### src/rtl/bus_load.sv
// rtl/bus_load.sv - bus-load side of the 8-bit datapath: register captures, PC advance, RAM write, OUT handshake
// Optional macro BUS_LOAD_OVERRUN_EN builds the sticky out_overrun flag; otherwise it is tied to 0.
module bus_load (
  input  logic       clk,
  input  logic       rst_n,
  input  logic [7:0] BUS,
  input  logic       AIn,
  input  logic       BIn,
  input  logic       IIn,
  input  logic       MIn,
  input  logic       JIn,
  input  logic       OIn,
  input  logic       RIn,
  input  logic       CEn,
  input  logic       HLTn,
  output logic [7:0] A,
  output logic [7:0] B,
  output logic [7:0] IR,
  output logic [7:0] MAR,
  output logic [7:0] PC,
  output logic       ram_we,
  output logic [7:0] ram_addr,
  output logic [7:0] ram_wdata,
  output logic [7:0] out_data,
  output logic       out_valid,
  input  logic       out_ready,
  output logic       out_overrun
);

  logic load_a, load_b, load_ir, load_mar, load_pc, load_out, inc_pc;

  // Every strobe is qualified by HLTn so a halted machine freezes its state.
  assign load_a   = ~AIn & HLTn;
  assign load_b   = ~BIn & HLTn;
  assign load_ir  = ~IIn & HLTn;
  assign load_mar = ~MIn & HLTn;
  assign load_pc  = ~JIn & HLTn;
  assign load_out = ~OIn & HLTn;
  assign inc_pc   = ~CEn & HLTn;

  assign ram_we    = ~RIn & HLTn;
  assign ram_addr  = MAR;
  assign ram_wdata = BUS;

  always_ff @(posedge clk or negedge rst_n) begin
    if (!rst_n) begin
      A   <= 8'h00;
      B   <= 8'h00;
      IR  <= 8'h00;
      MAR <= 8'h00;
      PC  <= 8'h00;
    end else begin
      if (load_a)   A   <= BUS;
      if (load_b)   B   <= BUS;
      if (load_ir)  IR  <= BUS;
      if (load_mar) MAR <= BUS;
      // A jump load beats a same-cycle increment.
      if (load_pc)     PC <= BUS;
      else if (inc_pc) PC <= PC + 8'd1;
    end
  end

  always_ff @(posedge clk or negedge rst_n) begin
    if (!rst_n) begin
      out_data  <= 8'h00;
      out_valid <= 1'b0;
    end else if (load_out) begin
      out_data  <= BUS;
      out_valid <= 1'b1;
    end else if (out_valid && out_ready) begin
      out_valid <= 1'b0;
    end
  end

`ifdef BUS_LOAD_OVERRUN_EN
  always_ff @(posedge clk or negedge rst_n) begin
    if (!rst_n)
      out_overrun <= 1'b0;
    else if (load_out && out_valid && !out_ready)
      out_overrun <= 1'b1;
  end
`else
  assign out_overrun = 1'b0;
`endif

endmodule

### config.mk
export PLATFORM = ihp-sg13g2
export DESIGN_NAME = bus_load
export DESIGN_NICKNAME = d
export VERILOG_FILES = /design/src/rtl/bus_load.sv
export SDC_FILE = /design/constraint.sdc
export NUM_CORES = 1
export LEC_CHECK = 0
export ABC_AREA = 1
export CAP_MARGIN = 25
export CORE_MARGIN = 24
export CORE_UTILIZATION = 60
export CTS_CLUSTER_DIAMETER = 100
export DETAILED_ROUTE_END_ITERATION = 8
export DONT_BUFFER_PORTS = 1
export HOLD_SLACK_MARGIN = 0.15
export PLACE_DENSITY_LB_ADDON = 0.08
export SLEW_MARGIN = 25
export SYNTH_ARGS = -nofsm -noshare
export SYNTH_HDL_FRONTEND = slang
export SYNTH_SLANG_ARGS = --single-unit
### constraint.sdc
create_clock -name clk -period 1.3 [get_ports clk]
set_clock_uncertainty 0.2 [all_clocks]
set_input_delay 0.13 -clock clk [delete_from_list [all_inputs] [get_ports clk]]
set_output_delay 0.13 -clock clk [all_outputs]
set_load 0.01 [all_outputs]
======== After elaboration in Yosys (flattened, before gate mapping) ========
Index checks and enable logic that the tools add are counted.
storage, ports and cells
  bits of input ports ..................... 20
  bits in registers ....................... 49
operators by class
  reductions and logical operators ........ 3
  mux-type cells .......................... 4
  bitwise operators ....................... 16
  add/subtract/negate cells ............... 1
operators with widths
  cell                                         number
  2-to-1 mux 8 bit                             2
  adder 8 x 1 -> 8 bit, second input constant  1
  bitwise AND 1 bit                            8
  NOT 1 bit                                    8
  nonzero test 2 bit                           2
  2-to-1 mux 1 bit                             2
  logical AND 1 bit                            1

======== Longest topological paths before layout ========
Gate-level depths: netlist (run 1).
  depth after elaboration ................. 4
  gate-level depth with buffers ........... 6

======== Least setup slack after synthesis (run 1) ========
OpenSTA, ideal clock, no wires.
  path type ............................... flip-flop to flip-flop
  start point ............................. reg PC[2]
  end point ............................... reg PC[7]
  setup time .............................. 0.118 ns
  period minus slack after synthesis ...... 1.098 ns
  buffers on the path ..................... 0
  stages on the path, launching flop included .. 7
  data arrival time ....................... 0.780 ns
  required time ........................... 0.982 ns
  path slack .............................. 0.202 ns
  cell sequence ........................... dfrbpq_1 nand3_1 nor3_2 nand3_1 nand2b_2 nand3_1 nand2_1
between the ends
  cells in the longest elaborated chain, start to end .. 3
ends and longest elaborated chain
  item                    RTL line  source
  from (decl)             20        output logic [7:0] PC,
  from (signal assigned)  59        else if (inc_pc) PC <= PC + 8'd1;
  adder 8 x 1 -> 8 bit    59
  2-to-1 mux 8 bit        59
  2-to-1 mux 8 bit        58        if (load_pc) PC <= BUS;
Every way passes these cells. The select of a mux whose other input is x is not followed.
A chain may end at the register's enable or synchronous reset.

======== Final worst setup path (run 1) ========
  start point ............................. in OIn
  end point ............................... reg out_valid
between the ends
  cells in the longest elaborated chain, start to end .. 3
ends and longest elaborated chain
  item                                                    RTL line  source
  from (decl)                                             12        input logic OIn,
  NOT 1 bit (*)                                           38        assign load_out = ~OIn & HLTn;
  bitwise AND 1 bit (*)                                   38
  2-to-1 mux 1 bit or nonzero test 2 bit (tied branches)  -
  to (signal assigned)                                    66        out_valid <= 1'b0;
  to (signal assigned)                                    69        out_valid <= 1'b1;
  to (signal assigned)                                    71        out_valid <= 1'b0;
  to (decl)                                               25        output logic out_valid,
Mark *: on every way between the ends. The rest lies on a longest branch, timed or not.

==> run metrics, run 1 <==
outcome finished, violations left; failing checks fanout limit; top cell type's share of synthesized area 63.40%; Hold EP out_data[7]; Max Clk Rate approximately 0.8 GHz; WS Path Type in -> reg; Synth area leader dfrbpq_1; Setup Viol. Count Final 0; Post-Syn Area 3787 sq um; routed via count ~1,700; Rows 20; Pwr Density around 730 nW/um^2; max cap viols 0; antenna cells 0; Worst Hold Launch out_data[7]; post-DP HPWL 5870 microns; DRT Wirelength 8619 microns; initial drt markers 70; Core ar. 5988 sq um; DRT antenna net count 0; R2R Path Start PC[2]; count of port buffers added during placement 0; most frequent cells in the layout dfrbpq_1, nand2_1, o21ai_1; Synth warnings 1; TNS Setup 0 ns; Worst Hold Class reg -> reg; Max H-tree Level 3; Reg clk slew, reported paths around 0.05 ns; RSZ-0062 raised after global routing false; Clock Latency Late Sink roughly 0.22 ns; FF-to-FF path depth 6; Clock Path Buffers 2; post-synthesis sequential area ratio roughly 63%; Final min period between 1 and 1.5 ns; syn nets around 240; GPL Wtd Cong roughly 0.54; Die ar. 16,240 sq um; pre-CTS WS 0.1340 ns; TritonCTS buffer count 9; drt pass-1 iters 4; initial antenna violation count 0; setup bufs post-CTS 0; CP Launch Type primary input; WL/cell about 32 microns; max-fanout violation count 1; CP endpoint kind flip-flop; Pleak 123.4 nW; Rel. slew slack approximately 90%; crit path max fanout 8; Clock Sink Count 49; Max VDD drop around 6.8 mV; WP data arrival between 1 and 1.5 ns; fraction of layout instances using a drive strength above 1 around 6.4%; Initial Util between 60 and 70%; Post-Syn Instances ~220; Fill cells approximately 230; Root Driver buf_4; count of cell types in the netlist 21; Final Max Slew Viols 0; Nets 281; Avg Inst Size Synth between 15 and 20 sq um; tap cells 0; R2R Path End PC[7]; period utilization a little over nine tenths; GR Overflow Total 0; clock tree from TritonCTS done; largest net degree at the start of global routing 50; commonest non-fill, non-tap cell in the layout dfrbpq_1; gr usage total around 7.4%; largest cells by area after synthesis dfrbpq_1, o21ai_1, nand2_1; worst slew pin tran between 0.15 and 0.2 ns; Setup WS post-layout around 0.06 ns; cell depth of the worst min-delay path 2; io pins 87; Residual DRC 0; Die W ~130 microns; reg2reg setup slack ~0.10 ns; global-route wire length before repair 12,560 microns; vias in the first global route between 1,500 and 2,000; worst path required time ~1.2 ns; Die Height between 100 and 150 microns; Area Growth Syn to Fin 22.28%; Synth Register Bits 49; final hold vios 0; drt via density ~6.3
## synth_stat cells, drive strengths merged
library cell	n
a22oi	6
a21oi	2
buf	24
nand2	48
xor2	1
tielo	1
inv	17
xnor2	1
nor2	3
nand2b	8
a221oi	1
nand4	1
dfrbpq	49
o21ai	47
nor3	2
nand3	5
## sequential cells by signal (all words and copies together) (netlist names)
signal / flops
B: 8
A: 8
out_data: 8
MAR: 8
IR: 8
PC: 8
out_valid: 1
## worst max-delay path by stage
| stage | depth (start not counted) | slack, ns | from | end |
|---|---|---|---|---|
| floorplan | 6 | 0.20 | PC[2] | PC[7] |
| global placement | 6 | 0.22 | PC[1] | PC[7] |
| detailed placement | 6 | 0.13 | PC[2] | PC[7] |
| CTS | 7 | 0.03 | HLTn | PC[2] |
| global route | 6 | 0.02 | PC[2] | PC[7] |
| finish | 5 | 0.06 | OIn | out_valid |
## power by group
part / internal, mW / switching (mW) / total [mW]
combinational: 0.204 / 0.182 / 0.386
clock: 0.271 / 0.329 / 0.600
sequential: 2.25 / 0.149 / 2.40
total: 2.73 / 0.659 / 3.39
## area by class of cell
class                           instances  area (sq um)  share of cell area (%)
Sequential cell                        49          2400                   51.84
Tie cell                                1         7.258                  0.1567
Inverter                               17         99.79                   2.155
Timing Repair Buffer                   58         860.0                   18.57
Multi-Input combinational cell        125          1094                   23.63
Clock inverter                          7         38.10                  0.8229
Clock buffer                            9         130.6                   2.821
## metal layers
layer / routed length [microns] / vias to the layer above / GRT usage [%] / part of all wire (%)
Metal5: 16 / - / 0 / 0.19
Metal4: 185 / 4 / 0.02910 / 2.1
Metal3: 3833 / 44 / 11.56 / 44
Metal2: 4584 / 806 / 18.88 / 53
Metal1: - / 829 / - / -
## metrics by stage
stage / utilization (%) / cell area (sq um) / power, mW / hold WS [ns] / cells
4_1_cts: 76.00 / 4551 / 3.373 / -0.1891 / 263
5_1_grt: 77.33 / 4630 / 3.520 / 0.1614 / 266
3_5_place_dp: 61.73 / 3696 / 2.648 / 0.03155 / 205
2_1_floorplan: - / 3787 / 2.564 / 0.003823 / 216
3_3_place_gp: 61.73 / 3696 / 2.632 / 0.009116 / 205
6_report: 77.33 / 4630 / 3.390 / 0.1396 / 266
## timing repair
action,4_1_cts,5_1_grt
hold buffers,42,4
setup endpoints to repair,0,7
gates resized for setup,0,1
hold endpoints to repair,107,51
## kinds of logic after synthesis
kind of cell / count (synthesis) / synth area share, %
AO/OA/AOI/OAI: 56 / 13.84
AND/OR/NAND/NOR: 67 / 14.28
buffers and inverters: 41 / 7.523
other: 1 / 0.1917
flip-flops: 49 / 63.40
XOR/XNOR: 2 / 0.7667
## critical path, cell delays in order
cell and delay (ns):
nand2b_1 0.07, dlygate4sd3_1 0.40, buf_2 0.12, o21ai_1 0.05, dlygate4sd3_1 0.38
(Power assumes the default switching activity.)
==> inputs of run 2 (changes only) <==
--- a/config.mk
+++ b/config.mk
@@ -13,7 +13,8 @@
 export DETAILED_ROUTE_END_ITERATION = 8
 export DONT_BUFFER_PORTS = 1
 export HOLD_SLACK_MARGIN = 0.15
-export PLACE_DENSITY_LB_ADDON = 0.08
+export PLACE_DENSITY = 0.85
+export SETUP_SLACK_MARGIN = 0.4
 export SLEW_MARGIN = 25
 export SYNTH_ARGS = -nofsm -noshare
 export SYNTH_HDL_FRONTEND = slang
==> run metrics, run 2 (synthesis results as in run 1) <==
routed length on Metal2 ~4200 microns; Final min period between 1 and 1.5 ns; CP endpoint kind flip-flop; Area Growth Syn to Fin 9.775%; worst path required time 1.22 ns; Die Height between 100 and 150 microns; Initial Util a little over three fifths; drt via density a little under 7; antenna cells 0; Metal4 WL slightly above 300 microns; Metal3 routed WL 3888 microns; Nets 250; WP data arrival between 1 and 1.5 ns; crit path from PC[1]; reg2reg setup slack between 0.1 and 0.15 ns; TNS Setup 0 ns; GR Overflow Total 0; Root Driver buf_4; max cap viols 0; final hold vios 66; GPL Wtd Cong between 0.5 and 0.6; total power around 3.3 mW; Pwr Density 786.6 nW/um^2; outcome finished, violations left; Max H-tree Level 3; max-fanout violation count 0; tap cells 0; WL/cell 35.96 microns; Max Clk Rate 0.8374 GHz; Die W between 100 and 150 microns; crit path max fanout 4; Final Max Slew Viols 0; vias in the first global route approximately 1,600; RSZ-0062 raised after global routing true; hold slack -0.2114 ns; failing checks hold timing; FF-to-FF path depth 7; Reg clk slew, reported paths about 0.050 ns; WS Path Type reg -> reg; io pins 87; Residual DRC 0; DRT Wirelength roughly 8500 microns; R2R Path Start PC[1]; period utilization slightly above 90%; Pleak 145.8 nW; routed via count about 1,600; initial antenna violation count 0; gr usage total 7.202%; Rel. slew slack 91.25%; Worst Hold Class in -> async; Max VDD drop 8.176 mV; fraction of layout instances using a drive strength above 1 13.62%; count of port buffers added during placement 0; drt pass-1 iters 4; Core ar. approximately 6000 sq um; CP Launch Type flip-flop; Clock Latency Late Sink around 0.24 ns; Setup Viol. Count Final 0; Rows 20; TritonCTS buffer count 9; worst slew pin tran around 0.22 ns; initial drt markers 104; largest net degree at the start of global routing 50; R2R Path End PC[6]; most frequent cells in the layout nand2_1, o21ai_1, dfrbpq_1; Clock Sink Count 49; DRT antenna net count 0; clock tree from TritonCTS done; Die ar. 16,240 sq um; Fill cells 249; hold_buf cts 12; global-route wire length before repair between 10,000 and 15,000 microns; post-DP HPWL slightly above 6000 microns; crit path capture PC[6]; Clock Path Buffers 2
## run 2: cell type report
class / instances / area, sq um / area share [%]
clock inverter: 7 / 38.10 / 0.9166
sequential: 49 / 2406 / 57.88
multi-input combinational: 125 / 1098 / 26.41
clock buffer: 9 / 130.6 / 3.143
timing repair buffer: 27 / 337.5 / 8.119
inverter: 17 / 139.7 / 3.361
tie: 1 / 7.258 / 0.1746
## run 2: what timing repair did
| item | 4_1_cts | 5_1_grt |
|---|---|---|
| endpoints found under the hold margin | 107 | 83 |
| endpoints found under the setup margin | 5 | 48 |
| resized for setup | 0 | 30 |
| pin swaps | 3 | 2 |
| setup buffers | 4 | 1 |
## run 2: critical path, stage by stage (launching register included)
cell	delay, ns
dfrbpq_2	0.23
nand3_1	0.16
nor3_2	0.13
buf_2	0.11
nand2_2	0.05
nand2b_1	0.05
nand3_1	0.10
nand2_1	0.05
## run 2: how the worst min path moves through the flow
stage / cells past startpoint / endpoint / slack, ns
6_report: 0 / PC[5] / -0.21
5_1_grt: 0 / PC[5] / -0.22
4_1_cts: 0 / PC[5] / -0.19
3_5_place_dp: 1 / out_valid / 0.02
3_3_place_gp: 1 / out_valid / 0.01
2_1_floorplan: 1 / out_valid / 0.004
## run 2: report_power, final
| part | internal (mW) | total, mW | switching [mW] |
|---|---|---|---|
| combinational | 0.101 | 0.241 | 0.139 |
| clock | 0.271 | 0.607 | 0.336 |
| sequential | 2.26 | 2.42 | 0.162 |
| total | 2.63 | 3.27 | 0.637 |
## run 2: per-layer routing
metal / GRT usage (%) / share of wire (%) / vias up
Metal1: - / - / 770
Metal2: 17.72 / 50 / 760
Metal3: 11.74 / 46 / 55
Metal4: 0 / 3.6 / 2
Metal5: 0 / 0.17 / -
## run 2: per-stage QoR
stage                     hold slack [ns]  instances  area (sq um)  worst slack (ns)  util [%]
after detailed placement          0.01836        202          3680           0.06600     61.45
after CTS                         -0.1941        234          4073            0.1676     68.03
after global routing              -0.2197        235          4157           0.05627     69.42
after floorplan                  0.003823        216          3828            0.2167         -
final                             -0.2114        235          4157            0.1059     69.42
after global placement            0.01187        202          3680            0.1488     61.45
==> inputs of run 3 (changes only) <==
--- a/config.mk
+++ b/config.mk
@@ -13,7 +13,7 @@
 export DETAILED_ROUTE_END_ITERATION = 8
 export DONT_BUFFER_PORTS = 1
 export HOLD_SLACK_MARGIN = 0.15
-export PLACE_DENSITY = 0.85
+export PLACE_DENSITY = 0.92
 export SETUP_SLACK_MARGIN = 0.4
 export SLEW_MARGIN = 25
 export SYNTH_ARGS = -nofsm -noshare
==> run metrics, run 3 (synthesis results as in run 1) <==
Nets between 200 and 250; cell mode on critical path nand3_1; Combinational Power Share 7.1%; Die Height roughly 130 microns; Pleak approximately 150 nW; Fill cells around 260; Worst Hold Class in -> async; drt via density between 6 and 7; Cell Count, Final, Fillers Out roughly 230; initial antenna violation count 0; WL/cell 35.29 microns; crit path max fanout 5; GR Overflow Total 0; reg2reg setup slack approximately 0.11 ns; count of port buffers added during placement 0; max incr delay on CP around 0.23 ns; R2R Path Start PC[1]; Reg clk slew, reported paths about 0.05 ns; Clock power frac approximately 18%; Placed Cells between 200 and 250; hold_buf cts 11; vias in the first global route approximately 1,500; gr usage total a little under 7%; max-fanout violation count 0; fraction of layout instances using a drive strength above 1 between 10% and 20%; Setup Viol. Count Final 0; FF-to-FF path depth 6; failing checks hold timing; Final Max Slew Viols 0; Clock Latency Late Sink around 0.23 ns; Setup WS post-layout 0.1060 ns; initial drt markers 98; pre-CTS WS about 0.071 ns; worst slew pin tran between 0.2 and 0.25 ns; hold slack -0.2001 ns; final hold vios 65; Core ar. 5988 sq um; internal power between 2 and 3 mW; DRT Wirelength between 8000 and 9000 microns; Initial Util 63.24%; Final min period around 1.2 ns; GPL Wtd Cong approximately 0.55; max cap viols 0; outcome finished, violations left; routed via count between 1,500 and 2,000; tap cells 0; Die W around 130 microns; NetSw ~0.61 mW; Die ar. about 16,000 sq um; Area Growth Syn to Fin 8.289%; post-DP HPWL a little under 6000 microns; critical path, cell by cell nand3_1, nor3_2, nand3_1, nand2b_2, nand3_1, nand2_1; Clock Sink Count 49; Rows 20; TNS Setup 0 ns; clock tree from TritonCTS done; share of power burned in registers between 70 and 80%; io pins just under 90; commonest non-fill, non-tap cell in the layout nand2_1; CP Launch Type flip-flop; Max H-tree Level 3; largest net degree at the start of global routing 50; WP data arrival 1.11 ns; R2R Path End PC[7]; antenna cells 0; Pwr Density ~800 nW/um^2; drt pass-1 iters 4; Root Driver buf_4; TritonCTS buffer count 9; period utilization between 90% and 100%; Residual DRC 0; Switching Share a little under a fifth; global-route wire length before repair about 12,000 microns; CP endpoint kind flip-flop; Max VDD drop between 7 and 8 mV; most frequent cells in the layout nand2_1, o21ai_1, dfrbpq_1; RSZ-0062 raised after global routing true; Max Clk Rate 0.8375 GHz; CP max-delay cell dfrbpq_2; worst path required time approximately 1.2 ns; Clock Path Buffers 2; WS Path Type reg -> reg; Rel. slew slack between 90% and 100%; DRT antenna net count 0
## run 3: area by class of cell
| cell class | instances | area [sq um] | area share [%] |
|---|---|---|---|
| Sequential cell | 49 | 2408 | 58.72 |
| Multi-Input combinational cell | 125 | 1094 | 26.68 |
| Timing Repair Buffer | 25 | 290.3 | 7.080 |
| Inverter | 17 | 132.5 | 3.230 |
| Clock buffer | 9 | 130.6 | 3.186 |
| Clock inverter | 7 | 38.10 | 0.9292 |
| Tie cell | 1 | 7.258 | 0.1770 |
## run 3: what timing repair did
action                                 4_1_cts  5_1_grt
gates resized for setup                      1       24
setup buffers                                3        1
pin swaps                                    2        3
endpoints found under the hold margin      107       90
setup endpoints to repair                    5       49
## run 3: power by group through the flow
stage	Sequential, mW	Clock, mW	Combinational (mW)
final	2.42	0.590	0.231
after global routing	2.45	0.656	0.258
after CTS	2.43	0.606	0.220
after detailed placement	2.45	0	0.192
after global placement	2.45	0	0.177
after floorplan	2.39	0	0.186
## run 3: critical path, delay by kind of cell (launching register included)
| family | cells | cell delay [ns] |
|---|---|---|
| DFF | 1 | 0.23 |
| and+or+nand+nor | 6 | 0.65 |
## run 3: layer usage
layer / up-vias / share of wire [%] / wire length, microns / GRT usage [%]
Metal1: 760 / - / - / -
Metal2: 718 / 50 / 4085 / 16.85
Metal3: 60 / 46 / 3813 / 11.30
Metal4: 2 / 3.9 / 317 / 0.3491
Metal5: - / 0.061 / 5 / 0
## run 3: through the flow
stage | area [sq um] | power, mW | util, %
6_report | 4101 | 3.243 | 68.48
4_1_cts | 4052 | 3.259 | 67.67
3_5_place_dp | 3680 | 2.645 | 61.45
5_1_grt | 4101 | 3.362 | 68.48
2_1_floorplan | 3828 | 2.574 | -
3_3_place_gp | 3680 | 2.626 | 61.45
## run 3: worst max path at each step
stage          startpoint    end
2_1_floorplan       PC[0]  PC[7]
3_3_place_gp        PC[1]  PC[7]
3_5_place_dp        PC[1]  PC[7]
4_1_cts             PC[2]  PC[7]
5_1_grt             PC[1]  PC[7]
6_report            PC[1]  PC[7]
